$ cat config.mk
export PLATFORM = asap7
export DESIGN_NAME = rr_mux4_stream
export DESIGN_NICKNAME = d
export VERILOG_FILES = /design/src/rtl/rr_mux4_stream.sv
export SDC_FILE = /design/constraint.sdc
export NUM_CORES = 1
export LEC_CHECK = 0
export ABC_AREA = 1
export BUFFER_PORTS_ARGS = -buffer_cell BUFx3_ASAP7_75t_R
export CAP_MARGIN = 20
export CORE_MARGIN = 1.2
export CORE_UTILIZATION = 30
export CORNER = TC
export DETAILED_ROUTE_END_ITERATION = 8
export PLACE_DENSITY = 0.5
export SLEW_MARGIN = 15
export SYNTH_ARGS = -nofsm -noshare
export SYNTH_HDL_FRONTEND = slang
export SYNTH_SLANG_ARGS = --single-unit
$ cat constraint.sdc
# times in ps, capacitances in fF
create_clock -name clk -period 470 [get_ports clk]
set_input_delay 70.5 -clock clk [delete_from_list [all_inputs] [get_ports clk]]
set_output_delay 70.5 -clock clk [all_outputs]
set_load 1 [all_outputs]
$ cat src/rtl/rr_mux4_stream.sv
// rtl/rr_mux4_stream.sv - 4-to-1 round-robin valid/ready stream merge with channel tag
module rr_mux4_stream #(
    parameter int WIDTH = 8
) (
    input  logic               clk,
    input  logic               rst_n,
    input  logic [4*WIDTH-1:0] in_data,
    input  logic [3:0]         in_valid,
    output logic [3:0]         in_ready,
    output logic [WIDTH-1:0]   out_data,
    output logic [1:0]         out_sel,
    output logic               out_valid,
    input  logic               out_ready
);

    logic [1:0]       last_grant;
    logic             load;
    logic             grant_found;
    logic [1:0]       grant_idx;
    logic [WIDTH-1:0] grant_data;

    // The output register may take a new word when it is empty or being drained this cycle.
    assign load = !out_valid || out_ready;

    // Rotating-priority search starting just after the previous winner; the sum wraps mod 4.
    always_comb begin
        grant_found = 1'b0;
        grant_idx   = last_grant;
        for (int i = 1; i <= 4; i++) begin
            if (!grant_found && in_valid[last_grant + 2'(i)]) begin
                grant_found = 1'b1;
                grant_idx   = last_grant + 2'(i);
            end
        end
    end

    // Ready is one-hot on the winner, suppressed under backpressure and while reset is held.
    always_comb begin
        in_ready = 4'b0000;
        if (rst_n && load && grant_found) begin
            in_ready = 4'b0001 << grant_idx;
        end
    end

    // Data path select for the winning channel; ready never looks at this.
    always_comb begin
        grant_data = in_data[int'(grant_idx) * WIDTH +: WIDTH];
    end

    // Output register and arbitration history; holds everything while stalled.
    always_ff @(posedge clk or negedge rst_n) begin
        if (!rst_n) begin
            out_valid  <= 1'b0;
            out_data   <= '0;
            out_sel    <= 2'd0;
            last_grant <= 2'd3;
        end else if (load) begin
            if (grant_found) begin
                out_valid  <= 1'b1;
                out_data   <= grant_data;
                out_sel    <= grant_idx;
                last_grant <= grant_idx;
            end else begin
                out_valid  <= 1'b0;
            end
        end
    end

endmodule

Word-level counts from Yosys, hierarchy flattened
Cells that the tools add are included.
{"block": "totals", "ff_bits": 13, "elab_cells": 42}
{"block": "op_classes", "n_addsub": 3, "n_lt_le_gt_ge": 4, "shift": 2, "n_mux": 18, "n_reduce_logical": 11}
{"cell": "32-bit by 6-bit variable part select with 8-bit output", "n": 1}
{"cell": "2-bit by 3-bit less-than comparator with 1-bit output, second input constant", "n": 4}
{"cell": "1-bit two-way mux", "n": 9}
{"cell": "1-bit binary-select mux with 2-bit select", "n": 4}
{"cell": "2-bit two-way mux", "n": 4}
{"cell": "1-bit logical AND", "n": 5}
{"cell": "2-bit adder, second input constant", "n": 2}
{"cell": "1-bit zero test", "n": 4}
{"cell": "4-bit two-way mux", "n": 1}
{"cell": "1-bit by 2-bit << shifter with 4-bit output, first input constant", "n": 1}
{"cell": "2-bit by 1-bit adder with 2-bit output, second input constant", "n": 1}
{"cell": "2-bit AND reduction", "n": 1}
{"cell": "1-bit logical OR", "n": 1}

Depth between registers and ports, before layout
{"block": "logic_depth", "word_depth": 15, "depth_mapped": 11}

Least setup slack after synthesis
No wires, ideal clock.
{"block": "synth_path", "path_type": "reg2out", "start": "reg last_grant[0]", "end": "out in_ready[1]", "arrival_time_ps": 308.1, "setup_slack_ps": 91.4, "path_stages_with_launch": 11, "path_buffers": 2, "path_cell_list": "DFFASRHQNx1 BUFx12f NAND2x2 OAI21x1 NAND2x2 OAI21x1 OAI21x1 OAI21x1 BUFx16f INVx1 AND3x2"}
{"block": "synth_via", "elab_chain_len": 15, "word_cells_on_any_way": 28, "cone_classes": "add/sub (3); shift (1); mux (17); reduce/logical (7)"}
{"element": "from (decl)", "line_no": "16", "source": "logic [1:0] last_grant;"}
{"element": "from (signal assigned)", "line_no": "62", "source": "last_grant <= grant_idx;"}
{"element": "2-bit by 1-bit adder with 2-bit output", "line_no": "30, 32"}
{"element": "1-bit binary-select mux with 2-bit select", "line_no": "30", "source": "if (!grant_found && in_valid[last_grant + 2'(i)]) begin"}
{"element": "1-bit two-way mux (not written as such)", "line_no": "30"}
{"element": "1-bit two-way mux", "line_no": "30"}
{"element": "1-bit zero test", "line_no": "30"}
{"element": "1-bit logical AND", "line_no": "30"}
{"element": "1-bit two-way mux", "line_no": "30"}
{"element": "1-bit zero test", "line_no": "30"}
{"element": "1-bit logical AND", "line_no": "30"}
{"element": "1-bit two-way mux", "line_no": "30"}
{"element": "1-bit zero test", "line_no": "30"}
{"element": "1-bit logical AND", "line_no": "30"}
{"element": "2-bit two-way mux / 1-bit two-way mux (equally long branches)", "line_no": "30"}
{"element": "1-bit by 2-bit << shifter with 4-bit output / 1-bit logical AND (equally long branches)", "line_no": "41, 40"}
{"element": "4-bit two-way mux *", "line_no": "40", "source": "if (rst_n && load && grant_found) begin"}
{"element": "to (decl)", "line_no": "9", "source": "output logic [3:0] in_ready,"}
Mark *: on every way between the ends. The rest lies on a longest branch, timed or not. The select of a mux whose other input is x is not followed.

Worst setup path in the final report
{"block": "layout_path", "start": "reg last_grant[0]", "end": "out in_ready[0]"}
Same word-level chain as after synthesis.

==> run metrics <==
global-route M2 utilization=11.3%; max-slew violation count=0; Post-DP HPWL=393 um; Final ANT Viol Nets=0; Slew @ Worst Pin=86.4 ps; Rel. slew slack=73.0%; Cells after Synth=184; First-pass DRT Iterations=2; Clock Pin Slew Worst Setup and Hold Paths=25 ps; peak fanout along the critical path=13; core area=67.8 sq um; DR DRC count=0; Layout area overhead=31.4%; GR Util M3=8.91%; Hold Fails Final Rpt=0; Initial Util=31.6%; busiest grt layer=M2; MaxCap Viol Count=0; Port Buffers=53; row cnt=30; CP startpoint kind=flip-flop; fillcell total=393; Clock Tree Root=BUFx2; latest clock arrival within the worst-skew pair=42 ps; Synth cell types=26; Period minus WS final=449 ps; unrepaired setup endpoints after global routing=false; Register Area=4.93 sq um; Sink Count=13; Worst Hold Class=input port to async pin; GR Overflow Total=0; Final nets=294; Ports=54; CP Data Arrival Time=378 ps; Synthesis Warnings=1; status=finished clean; CTS Buf Count=3; Synth Flop Type=DFFASRHQNx1; post-DR vias/cell=5.35; via count=1680; vias in the first global route=1690; reg2reg path depth=10; Async SR Flop Fraction=100%; gpl congestion=0.512; maximum clock frequency=2.23 GHz; Synth Area per Inst=0.116 sq um; Non-Filler Instances=314; Placed Cells=308; Crit Path Category=flip-flop to output pin; chip height=10.8 um; FF-to-FF End=out_data[6]$_DFFE_PN0P_; reg-to-reg startpoint=last_grant[0]$_DFFE_PN1P_; Clock Tree Buf Depth=2; diodes inserted=0; DIE AREA=118 sq um; period utilization=95.5%; die width=10.8 um; clock skew=2.55 ps; top cells by area, synth=DFFASRHQNx1 23%, AOI21x1 17%, OAI21x1 9.3%, NAND2x1 8.6%, INVx1 6.9%; GRT Util Overall=5.03%; Crit. End Element=output pin; M4 Usage GRT=1.76%; share of the synthesized area in the top cell type=23.0%; Worst R2R Setup Slack=102 ps; share of cells above drive strength 1=36.6%; area leader, netlist=DFFASRHQNx1; first-pass GRT wire length=784 um; top cells by count, synth=34 x INVx1, 31 x AOI21x1, 21 x NAND2x1; largest net degree at the start of global routing=23; CTS H-tree lvls=1; sequential cell area fraction in the yosys report=23.0%; drt initial violations=7; WL per Instance=1.49 um; area of the multi-input gates=13.5 sq um; synthesized area=21.4 sq um; WL final=467 um; CP required=400 ps; cell with the most instances after synthesis=INVx1; FF+latch count, synth=13; CTS tree=built; total negative slack=0 ps; Final setup viols=0
## metal layers
layer | wire, um | vias up | part of all wire [%]
M2 | 195 | 878 | 42
M1 | - | 701 | -
M5 | 38 | 0 | 8.1
M7 | 0 | - | 0
M3 | 204 | 70 | 44
M4 | 28 | 31 | 6.0
M6 | 0 | 0 | 0
## layout make-up
cell class              instances  share of cell area, %
multi-input cells             126                   48.0
flip-flops and latches         13                   17.5
repair buffers                 62                   19.4
tie cells                      13                   2.02
well taps                      60                   6.22
inverters                      36                   5.85
clock buffers                   4                   1.04
## sequential cells by signal (all words and copies together), names as in the netlist
register and count:
out_data 8, last_grant 2, out_sel 2, out_valid 1
## critical path: stages (launching register included)
cell and delay [ps]:
DFFASRHQNx1 57, BUFx5 38, INVx2 25, NAND2x1 20
NAND2x1 18, NAND2x2 21, AOI21x1 13, OAI21x1 15
OAI21x1 17, BUFx3 31, NOR2x1 26, AND3x1 32
BUFx3 18
## placed cells by master (no fill, tap or decap)
| cell | n |
|---|---|
| AND3x2 | 1 |
| NAND2x2 | 7 |
| DFFASRHQNx1 | 13 |
| XOR2x2 | 1 |
| BUFx3 | 61 |
| NAND3x2 | 1 |
| NAND2x1 | 21 |
| TIEHIx1 | 13 |
| INVx5 | 1 |
| BUFx5 | 1 |
| OAI21x1 | 17 |
| NOR2x2 | 3 |
| AND2x4 | 1 |
| OR3x1 | 1 |
| INVx2 | 1 |
| AND2x2 | 11 |
| NAND3x1 | 2 |
| AND3x1 | 12 |
| INVx1 | 34 |
| BUFx2 | 4 |
| NOR2x1 | 13 |
| AO21x1 | 4 |
| AOI21x1 | 31 |
## per-stage QoR
| stage | hold slack [ps] | setup WS [ps] | util (%) | area [sq um] |
|---|---|---|---|---|
| 5_1_grt | 20.9 | 1.00 | 41.5 | 28.1 |
| 3_5_place_dp | 66.3 | 55.1 | 40.8 | 27.6 |
| 4_1_cts | 22.8 | 4.32 | 41.2 | 27.9 |
| 3_3_place_gp | 67.2 | 60.5 | 40.8 | 27.6 |
| 6_report | 22.4 | 21.4 | 41.5 | 28.1 |
| 2_1_floorplan | 43.8 | 91.4 | - | 21.9 |
## cell families (layout without fill, tap and decap cells)
group | count (synthesis) | in the layout | synth area share, %
other | 1 | 13 | 0.204
xor gates and xnor gates | 1 | 1 | 0.749
buffers and inverters | 44 | 102 | 13.8
AOI/OAI and AO/OA | 52 | 52 | 27.8
DFF | 13 | 13 | 23.0
and+or+nand+nor | 73 | 73 | 34.5
## repair_timing
action                     4_1_cts  5_1_grt
setup endpoints to repair        0        2
gates resized for setup          0        2
hold buffers                     0        0
setup buffers                    0        2
## worst max path at each step
stage                                          from          end  slack (ps)
after detailed placement  last_grant[0]$_DFFE_PN1P_  in_ready[2]          55
after floorplan           last_grant[0]$_DFFE_PN1P_  in_ready[1]          91
after CTS                 last_grant[0]$_DFFE_PN1P_  in_ready[2]           4
final                     last_grant[0]$_DFFE_PN1P_  in_ready[0]          21
after global placement    last_grant[0]$_DFFE_PN1P_  in_ready[2]          61
after global routing      last_grant[0]$_DFFE_PN1P_  in_ready[0]           1
Power is not shown: default switching activity piles up to over one toggle a cycle in this logic, so the estimate is an artifact.
